**config.mk**
```make
export PLATFORM = ihp-sg13g2
export DESIGN_NAME = fft_layer_sequencer
export DESIGN_NICKNAME = d
export VERILOG_FILES = /design/src/rtl/fft_layer_sequencer.sv
export SDC_FILE = /design/constraint.sdc
export NUM_CORES = 1
export LEC_CHECK = 0
export BUFFER_PORTS_ARGS = -buffer_cell sg13g2_buf_1
export CAP_MARGIN = 20
export CORE_ASPECT_RATIO = 1.2
export CORE_MARGIN = 25
export CORE_UTILIZATION = 25
export CTS_BUF_LIST = sg13g2_buf_8
export CTS_CLUSTER_DIAMETER = 80
export DETAILED_ROUTE_END_ITERATION = 12
export HOLD_SLACK_MARGIN = 0.06
export SYNTH_ARGS = -nofsm -noshare
export SYNTH_HDL_FRONTEND = slang
export SYNTH_SLANG_ARGS = --single-unit
```
**constraint.sdc**
```tcl
create_clock -name i_CLK -period 1.5 [get_ports i_CLK]
set_input_delay 0.15 -clock i_CLK [delete_from_list [all_inputs] [get_ports i_CLK]]
set_output_delay 0.15 -clock i_CLK [all_outputs]
set_load 0.01 [all_outputs]
```
**src/rtl/fft_layer_sequencer.sv**
```systemverilog
// Run controller for the in-place FFT: walks the scramble layer and each butterfly
// layer in turn, chip-selects the active one and routes its memory signals onto the shared bus.
module fft_layer_sequencer #(
  parameter int FFT_SIZE       = 8,
  parameter int NUM_LAYERS     = $clog2(FFT_SIZE) + 1,
  parameter int ADDR_SIZE      = $clog2(2 * FFT_SIZE),
  parameter int TWID_ADDR_SIZE = 7,
  parameter int PIPE_LATENCY   = 2,
  parameter int TIMER_WIDTH    = 16
) (
  input  logic                                 i_CLK,
  input  logic                                 i_RST,
  input  logic                                 i_start,
  input  logic                                 i_abort,
  input  logic [NUM_LAYERS-1:0]                i_layer_done,
  input  logic [NUM_LAYERS-1:0]                i_rden_vec,
  input  logic [NUM_LAYERS-1:0]                i_wren_vec,
  input  logic [NUM_LAYERS*ADDR_SIZE-1:0]      i_rdaddr_A_vec,
  input  logic [NUM_LAYERS*ADDR_SIZE-1:0]      i_rdaddr_B_vec,
  input  logic [NUM_LAYERS*TWID_ADDR_SIZE-1:0] i_rdaddr_tw_vec,
  output logic [NUM_LAYERS-1:0]                o_cs,
  output logic [$clog2(NUM_LAYERS)-1:0]        o_layer_sel,
  output logic                                 o_bus_rden,
  output logic                                 o_bus_wren,
  output logic [ADDR_SIZE-1:0]                 o_bus_rdaddr_A,
  output logic [ADDR_SIZE-1:0]                 o_bus_rdaddr_B,
  output logic [TWID_ADDR_SIZE-1:0]            o_bus_twaddr,
  output logic                                 o_wrsel,
  output logic                                 o_busy,
  output logic                                 o_done,
  output logic [TIMER_WIDTH-1:0]               o_cycles
);

  localparam int LSEL_W = $clog2(NUM_LAYERS);
  localparam int DRN_W  = (PIPE_LATENCY < 1) ? 1 : $clog2(PIPE_LATENCY + 1);
  localparam logic [LSEL_W-1:0] LAST_LAYER = LSEL_W'(NUM_LAYERS - 1);
  localparam logic [DRN_W-1:0]  DRAIN_INIT = DRN_W'(PIPE_LATENCY);

  typedef enum logic [1:0] {
    S_IDLE,
    S_RUN,
    S_DRAIN,
    S_DONE
  } state_t;

  state_t                 r_state;
  state_t                 w_next_state;
  logic [LSEL_W-1:0]      r_layer_sel;
  logic [LSEL_W-1:0]      w_next_layer;
  logic [DRN_W-1:0]       r_drain_cnt;
  logic [DRN_W-1:0]       w_next_drain;
  logic [TIMER_WIDTH-1:0] r_cycles;

  logic                      w_sel_done;
  logic                      w_sel_rden;
  logic                      w_sel_wren;
  logic [ADDR_SIZE-1:0]      w_sel_addr_A;
  logic [ADDR_SIZE-1:0]      w_sel_addr_B;
  logic [TWID_ADDR_SIZE-1:0] w_sel_tw;
  logic                      w_last_layer;
  logic                      w_accept_start;

  assign w_last_layer   = (r_layer_sel == LAST_LAYER);
  assign w_accept_start = (r_state == S_IDLE) && i_start && !i_abort;

  // Pick out the active layer's slice; the scramble layer has no twiddle address.
  always_comb begin
    w_sel_done   = 1'b0;
    w_sel_rden   = 1'b0;
    w_sel_wren   = 1'b0;
    w_sel_addr_A = '0;
    w_sel_addr_B = '0;
    w_sel_tw     = '0;
    for (int n = 0; n < NUM_LAYERS; n++) begin
      if (r_layer_sel == LSEL_W'(n)) begin
        w_sel_done   = i_layer_done[n];
        w_sel_rden   = i_rden_vec[n];
        w_sel_wren   = i_wren_vec[n];
        w_sel_addr_A = i_rdaddr_A_vec[n*ADDR_SIZE +: ADDR_SIZE];
        w_sel_addr_B = i_rdaddr_B_vec[n*ADDR_SIZE +: ADDR_SIZE];
        if (n != 0) begin
          w_sel_tw = i_rdaddr_tw_vec[n*TWID_ADDR_SIZE +: TWID_ADDR_SIZE];
        end
      end
    end
  end

  always_comb begin
    w_next_state = r_state;
    w_next_layer = r_layer_sel;
    w_next_drain = r_drain_cnt;
    case (r_state)
      S_IDLE: begin
        if (w_accept_start) begin
          w_next_state = S_RUN;
          w_next_layer = '0;
        end
      end
      S_RUN: begin
        if (i_abort) begin
          w_next_state = S_IDLE;
          w_next_layer = '0;
        end else if (w_sel_done) begin
          if (r_layer_sel == '0) begin
            w_next_layer = r_layer_sel + 1'b1;
          end else if (PIPE_LATENCY > 0) begin
            w_next_state = S_DRAIN;
            w_next_drain = DRAIN_INIT;
          end else if (w_last_layer) begin
            w_next_state = S_DONE;
            w_next_layer = '0;
          end else begin
            w_next_layer = r_layer_sel + 1'b1;
          end
        end
      end
      S_DRAIN: begin
        if (i_abort) begin
          w_next_state = S_IDLE;
          w_next_layer = '0;
        end else if (r_drain_cnt <= DRN_W'(1)) begin
          if (w_last_layer) begin
            w_next_state = S_DONE;
            w_next_layer = '0;
          end else begin
            w_next_state = S_RUN;
            w_next_layer = r_layer_sel + 1'b1;
          end
        end else begin
          w_next_drain = r_drain_cnt - 1'b1;
        end
      end
      S_DONE: begin
        w_next_state = S_IDLE;
        w_next_layer = '0;
      end
      default: begin
        w_next_state = S_IDLE;
        w_next_layer = '0;
      end
    endcase
  end

  always_ff @(posedge i_CLK or posedge i_RST) begin
    if (i_RST) begin
      r_state <= S_IDLE;
    end else begin
      r_state <= w_next_state;
    end
  end

  // Cycle counter is cleared by an accepted start and frozen by abort or saturation.
  always_ff @(posedge i_CLK or posedge i_RST) begin
    if (i_RST) begin
      r_layer_sel <= '0;
      r_drain_cnt <= '0;
      r_cycles    <= '0;
    end else begin
      r_layer_sel <= w_next_layer;
      r_drain_cnt <= w_next_drain;
      if (w_accept_start) begin
        r_cycles <= '0;
      end else if ((r_state == S_RUN || r_state == S_DRAIN) && !i_abort &&
                   (r_cycles != '1)) begin
        r_cycles <= r_cycles + 1'b1;
      end
    end
  end

  // During drain the pipe still writes back, so only the write side stays live.
  always_comb begin
    o_cs           = '0;
    o_bus_rden     = 1'b0;
    o_bus_wren     = 1'b0;
    o_bus_rdaddr_A = '0;
    o_bus_rdaddr_B = '0;
    o_bus_twaddr   = '0;
    o_wrsel        = 1'b0;
    case (r_state)
      S_RUN: begin
        o_cs           = NUM_LAYERS'(1) << r_layer_sel;
        o_bus_rden     = w_sel_rden;
        o_bus_wren     = w_sel_wren;
        o_bus_rdaddr_A = w_sel_addr_A;
        o_bus_rdaddr_B = w_sel_addr_B;
        o_bus_twaddr   = w_sel_tw;
        o_wrsel        = (r_layer_sel != '0);
      end
      S_DRAIN: begin
        o_bus_wren     = 1'b1;
        o_bus_rdaddr_A = w_sel_addr_A;
        o_bus_rdaddr_B = w_sel_addr_B;
        o_bus_twaddr   = w_sel_tw;
        o_wrsel        = 1'b1;
      end
      default: begin
        o_cs = '0;
      end
    endcase
  end

  assign o_layer_sel = r_layer_sel;
  assign o_busy      = (r_state == S_RUN) || (r_state == S_DRAIN);
  assign o_done      = (r_state == S_DONE);
  assign o_cycles    = r_cycles;

endmodule

```
==> results of run 1 <==
## timing repair
item                       CTS  global route
hold endpoints to repair     0             0
resized for setup            0             0
setup endpoints to repair    0             7
setup buffers                0             1
## placed cells by master, fill, tap and decap left out, types with 2 or more instances in the layout
cell,Yosys,routed
inv_1,9,11
mux2_1,11,11
nor4_2,2,2
a21oi_1,6,6
or3_1,2,2
buf_8,1,5
nor2b_1,15,15
a22oi_1,9,9
dfrbpq_1,22,22
nand4_1,7,7
nor3_1,9,9
nor2_1,28,28
buf_2,3,2
a21o_1,2,2
mux4_1,10,10
a221oi_1,2,2
nor3_2,2,2
nand2b_1,2,2
nand3_1,6,6
xor2_1,3,3
o21ai_1,7,7
xnor2_1,3,3
or2_1,3,3
and2_1,8,8
buf_1,7,129
nand2_1,9,9
## sequential cells by signal (all words and copies together) (netlist names)
| name | count |
|---|---|
| r_drain_cnt | 2 |
| r_state | 2 |
| o_layer_sel | 2 |
| o_cycles | 16 |
## worst max-delay path by stage
stage | from | endpoint | slack, ps | cells past startpoint
after global placement | r_state[0] | o_bus_twaddr[6] | 250 | 6
after floorplan | o_cycles[0] | o_cycles[6] | 400 | 5
final | o_layer_sel[0] | o_bus_wren | 190 | 5
after global routing | r_state[0] | o_bus_twaddr[4] | 80 | 6
after detailed placement | r_state[0] | o_bus_twaddr[4] | 200 | 6
after CTS | r_state[0] | o_bus_twaddr[2] | 40 | 6
## stage by stage
step / instance area (sq um) / cells / utilization [%] / hold slack (ps)
6_report: 4050 / 320 / 34.3 / 249
3_3_place_gp: 3910 / 312 / 33.1 / 296
2_1_floorplan: 3080 / 194 / - / 281
3_5_place_dp: 3910 / 312 / 33.1 / 301
4_1_cts: 4040 / 319 / 34.2 / 253
5_1_grt: 4050 / 320 / 34.3 / 268
## area by class of cell
| type | instances | area, sq um |
|---|---|---|
| clock buffers | 5 | 118 |
| clock inverters | 2 | 10.9 |
| fillers | 792 | 7760 |
| inverters | 9 | 49.0 |
| multi-input cells | 151 | 1840 |
| flip-flops and latches | 22 | 1080 |
| repair buffers | 131 | 954 |
## where the power goes
group,internal [mW],switching (mW),total [mW]
combinational,0.386,0.430,0.816
sequential,0.905,0.0555,0.961
clock,0.250,0.147,0.397
## metal layers
layer	up-vias	routed length, um	GRT usage, %
Metal1	970	-	-
Metal5	-	0	0
Metal2	801	4350	10.8
Metal3	28	5010	9.01
Metal4	0	96	0
## worst reg2reg max path: cells and delay by family (launching register included)
| family | cells | stage delay [ps] |
|---|---|---|
| DFF | 1 | 220 |
| xor gates and xnor gates | 1 | 130 |
| AOI/OAI and AO/OA | 1 | 130 |
| buffers and inverters | 1 | 120 |
| and+or+nand+nor | 2 | 380 |
| muxes | 1 | 160 |
## cell families after synthesis
kind of cell	count (synthesis)
AND/OR/NAND/NOR	97
multiplexers	21
flip-flops	22
XOR/XNOR	6
AO/OA/AOI/OAI	27
buffers and inverters	21
==> run summary, run 1 <==
Status: finished clean
First-pass GRT wire length: 13.9 mm
GR Overflow Total: 0
Initial DRT Pass Iterations: 4
Slowest stage delay, CP: 230 ps
CTS tree: built
Compound-Gate Fraction of Synth Area: 9.24%
Largest area contributor in the netlist: dfrbpq_1
Endpoint class of the critical path: output port
Sequential-to-total area share from yosys stat: 35.0%
Worst Path Required: 1350 ps
Power Density: 537 nW/um^2
N_taps: 0
Die Width: 151 um
Min-delay worst type: in -> async
Row cnt: 31
Drt wl/cell: 29.5 um
Cell Chain, Critical Path: buf_2 > buf_1 > mux4_1 > a21o_1 > buf_1
CTS clock-pin slew for the worst setup and hold paths: 30 ps
Final Slew Violations: 0
CTS Root Cell: buf_8
CP bufs+invs: 3
Post-synthesis simple-gate area fraction: 28.7%
Final Power: 2.17 mW
Clock latency at the later pin of the worst-skew pair: 140 ps
Drt initial violations: 51
# IOs: 118
Slew headroom: 88.9%
Setup violators final: 0
Final hold vios: 0
Tcrit/Tclk final: 87.7%
Fin nets: 396
DRC Markers: 0
FF-to-FF setup slack: 250 ps
Number of H-tree levels: 2
Largest net degree at the start of global routing: 9
Synth cell count leaders: nor2_1, dfrbpq_1, nor2b_1
Max FO, Critical Path: 8
Initial antenna violation count: 0
Reg-to-reg startpoint: r_state[0]
Mapped Area: 3080 sq um
Initial core utilization: 26.1%
Die area: 26000 sq um
Dpl ws: 203 ps
Unrepaired setup endpoints after global routing: no
Total GRT Usage: 4.91%
Cell variety after synth: 32
Clock buffer depth: 2
Die Y: 172 um
Tightest Pin Transition: 277 ps
Clock sinks: 22
Worst path arrival time: 1160 ps
Main combinational cell family by area after synthesis: simple AND/OR/NAND/NOR gates
Post-route ant nets: 0
Vias in the first global route: 1886
Peak VDD IR: 3530 uV
Synth Flop Type: dfrbpq_1
Post-synthesis mux area share: 18.8%
Max-cap viol count: 0
Synth top area share: 35.0%
Final worst-path setup slack: 185 ps
Drt total wl: 9.45 mm
Worst path most repeated cell: buf_1
R2r worst-path depth: 6
Crit Path Class: reg -> out
Pins over their fanout limit: 0
Top post-synthesis cells by area: dfrbpq_1, mux4_1, nor2_1, mux2_1, nor2b_1
Cell family with most CP delay: buffers and inverters
Highest-delay cell along the critical path: dfrbpq_1
Share of layout cells above drive strength 1: 4.38%
XOR/XNOR share of the synthesized area: 2.83%
Min Tclk post-route: 1310 ps
Via count: 1799
Synth warn: 1
HPWL after DPL: 8.30 mm
Leak: 497 nW
# hold bufs at CTS: 0
I/O Buffers: 110
GP Congestion: 0.609
Vias/cell: 5.62
Diode count: 0
Mean post-synth cell area: 15.9 sq um
CP Launch Type: register
Setup TNS: 0 ps
Core area: 11800 sq um
Clock Skews: 2.54 ps
Post-Synthesis Cells: 194
Count leader, synth: nor2_1
CTS Buf Count: 5
Crit Reg-Reg Endpoint: o_cycles[6]
Flops & latches, synth: 22
Syn Nets: 270
P&R area growth vs syn: 31.4%
Fmax: 0.761 GHz
No activity file was read; power rests on OpenSTA's default activity.
==> run 2: changes to the inputs <==
--- a/config.mk
+++ b/config.mk
@@ -9,11 +9,12 @@
 export CAP_MARGIN = 20
 export CORE_ASPECT_RATIO = 1.2
 export CORE_MARGIN = 25
-export CORE_UTILIZATION = 25
-export CTS_BUF_LIST = sg13g2_buf_8
+export CORE_UTILIZATION = 47
+export CTS_BUF_LIST = sg13g2_buf_4
 export CTS_CLUSTER_DIAMETER = 80
 export DETAILED_ROUTE_END_ITERATION = 12
 export HOLD_SLACK_MARGIN = 0.06
+export PLACE_DENSITY = 0.84
 export SYNTH_ARGS = -nofsm -noshare
 export SYNTH_HDL_FRONTEND = slang
 export SYNTH_SLANG_ARGS = --single-unit
==> run 2 against run 1 <==
- via count rose by 0.44%
- cell count decreased by 0.31%
- clock skew decreased by 0.70 ps
- critical endpoint unchanged
- fmax is 5.6% lower
- global-route usage is 2.2 points higher
- combinational power fell by 1%
==> run summary, run 2 (synthesized netlist as in run 1, its figures left out) <==
Tcrit/Tclk final: 92.9% (+5.2 points)
Vias/cell: 5.66 (+0.76%)
Power Density: 506 nW/um^2 (-5.8%)
Final worst-path setup slack: 107 ps (-78.1 ps)
Comb power frac: 39.8% (+2.3 points)
Leak: 162 nW (-67%)
CTS Root Cell: buf_4
Initial DRT Pass Iterations: 4 (unchanged)
Max-cap viol count: 0 (unchanged)
Via count: 1807 (+0.44%)
Die area: 17200 sq um (-34%)
NetSw: 609 uW (-3.8%)
I/O Buffers: 110 (unchanged)
Unrepaired setup endpoints after global routing: no
CP Launch Type: register
Crit Path Class: reg -> out
GR Overflow Total: 0 (unchanged)
Fmax: 0.718 GHz (-5.6%)
Largest net degree at the start of global routing: 9 (unchanged)
Slowest stage delay, CP: 300 ps (+70 ps)
Vias in the first global route: 1751 (-7.2%)
Reg power frac: 47.5% (+3.3 points)
Final core occ: 62.6% (+28 points)
Initial core utilization: 48.3% (+22 points)
CTS Buf Count: 5 (unchanged)
HPWL after DPL: 7.70 mm (-7.2%)
Slew headroom: 88.2% (-0.77 points)
Crit Reg-Reg Endpoint: o_cycles[6]
Share of layout cells above drive strength 1: 4.70% (+0.33 points)
Cell Chain, Critical Path: buf_1 > mux4_1 > a21o_1 > buf_1
Endpoint class of the critical path: output port
Int Power: 1.41 mW (-8.3%)
Hold path cells: 3
Min Tclk post-route: 1390 ps (+78.1 ps)
Final Slew Violations: 0 (unchanged)
Core area: 6380 sq um (-46%)
Final hold vios: 0 (unchanged)
Initial antenna violation count: 0 (unchanged)
Setup crit start: o_layer_sel[1]
Max FO, Critical Path: 7 (-1)
First-pass GRT wire length: 13.3 mm (-3.8%)
CTS tree: built
Clock latency at the later pin of the worst-skew pair: 190 ps (+50 ps)
Clock sinks: 22 (unchanged)
Fill count: 370 (-53%)
Sequential Area: 1080 sq um (unchanged)
Die Width: 124 um (-18%)
Commonest non-fill, non-tap cells in the layout: buf_1, nor2_1, dfrbpq_1, nor2b_1
# IOs: 118 (unchanged)
Pins over their fanout limit: 0 (unchanged)
Die Y: 139 um (-19%)
Worst path most repeated cell: buf_1
Number of H-tree levels: 2 (unchanged)
# hold bufs at CTS: 0 (unchanged)
Diode count: 0 (unchanged)
Status: finished clean
Setup violators final: 0 (unchanged)
R2r worst-path depth: 6 (unchanged)
Clock buffer depth: 2 (unchanged)
Drt wl/cell: 27.9 um (-5.6%)
Worst Path Required: 1350 ps (about the same)
Total GRT Usage: 7.12% (+2.2 points)
FF-to-FF setup slack: 230 ps (-20 ps)
Clock share of power: 12.7% (-5.6 points)
Reg-to-reg startpoint: r_state[1]
Max reg flops: 16 (unchanged)
Multi-input combinational cell area: 1840 sq um (unchanged)
Post-route ant nets: 0 (unchanged)
Net Sw Frac: 30.1% (+1.0 points)
P&R area growth vs syn: 29.7%
N_taps: 0 (unchanged)
Fin nets: 395 (-0.25%)
Setup TNS: 0 ps (unchanged)
GP Congestion: 0.635 (+4.3%)
Tightest Pin Transition: 296 ps (+19.2 ps)
Drt initial violations: 123 (+140%)
CTS clock-pin slew for the worst setup and hold paths: 40 ps (about the same)
Highest-delay cell along the critical path: mux4_1
Row cnt: 23 (-26%)
Peak VDD IR: 5570 uV (+58%)
Min-delay worst type: in -> reg
Most common cell after layout, fill and taps aside: buf_1
Worst setup path endpoint: o_bus_wren
Clock Skews: 1.84 ps (-0.701 ps)
Dpl ws: 251 ps (+47.9 ps)
Drt total wl: 8.89 mm (-5.9%)
Worst path arrival time: 1240 ps (+80 ps)
DRC Markers: 0 (unchanged)
run 2: cell count changes in the layout (fill, tap and decap cells not counted):
cell   delta
buf_4     +5
buf_8     -5
buf_1     -2
buf_2     +1
run 2: worst max-delay path: cells and delay by family (launching register included):
| kind | cells | cell delay (ps) |
|---|---|---|
| multiplexers | 1 | 300 |
| buffers and inverters | 2 | 380 |
| flip-flops | 1 | 240 |
| AO/OA/AOI/OAI | 1 | 120 |
run 2: metrics by stage:
stage / std cells / area [sq um] / hold slack (ps) / total power [mW]
after detailed placement: 310 / 3900 / 303 / 1.76
after CTS: 317 / 3980 / 209 / 2.02
after global routing: 319 / 4000 / 214 / 2.13
final: 319 / 4000 / 208 / 2.02
after global placement: 310 / 3900 / 295 / 1.74
after floorplan: 194 / 3080 / 281 / 1.52
run 2: repair_timing:
| action | CTS | global route |
|---|---|---|
| setup endpoints to repair | 0 | 10 |
| setup buffers | 0 | 2 |
| resized for setup | 0 | 2 |
run 2: how the worst min path moves through the flow:
| stage | from | endpoint |
|---|---|---|
| 5_1_grt | i_start | r_state[0] |
| 6_report | i_start | r_state[0] |
| 2_1_floorplan | r_drain_cnt[1] | r_drain_cnt[1] |
| 4_1_cts | i_start | r_state[0] |
| 3_5_place_dp | o_cycles[15] | o_cycles[15] |
| 3_3_place_gp | o_cycles[15] | o_cycles[15] |
run 2: cell type report:
| class | instances | share of cell area, % |
|---|---|---|
| inverter | 9 | 1.23 |
| timing repair buffer | 130 | 23.7 |
| multi-input combinational | 151 | 46.0 |
| clock inverter | 2 | 0.272 |
| clock buffer | 5 | 1.82 |
| sequential | 22 | 27.0 |
run 2: layer usage:
metal   track usage, %  wire (um)  share of wire (%)  vias up
Metal1               -          -                  -      970
Metal2            17.3       4400                 50      804
Metal3            11.8       4300                 48       33
Metal4               0        191                2.1        0
Metal5               0          0                  0        -
run 2: power groups by stage:
stage | sequential, mW | combinational (mW) | clock [mW]
after floorplan | 0.955 | 0.566 | 0
after global placement | 0.968 | 0.771 | 0
after detailed placement | 0.972 | 0.788 | 0
after CTS | 0.961 | 0.793 | 0.264
after global routing | 0.969 | 0.881 | 0.284
final | 0.961 | 0.804 | 0.257
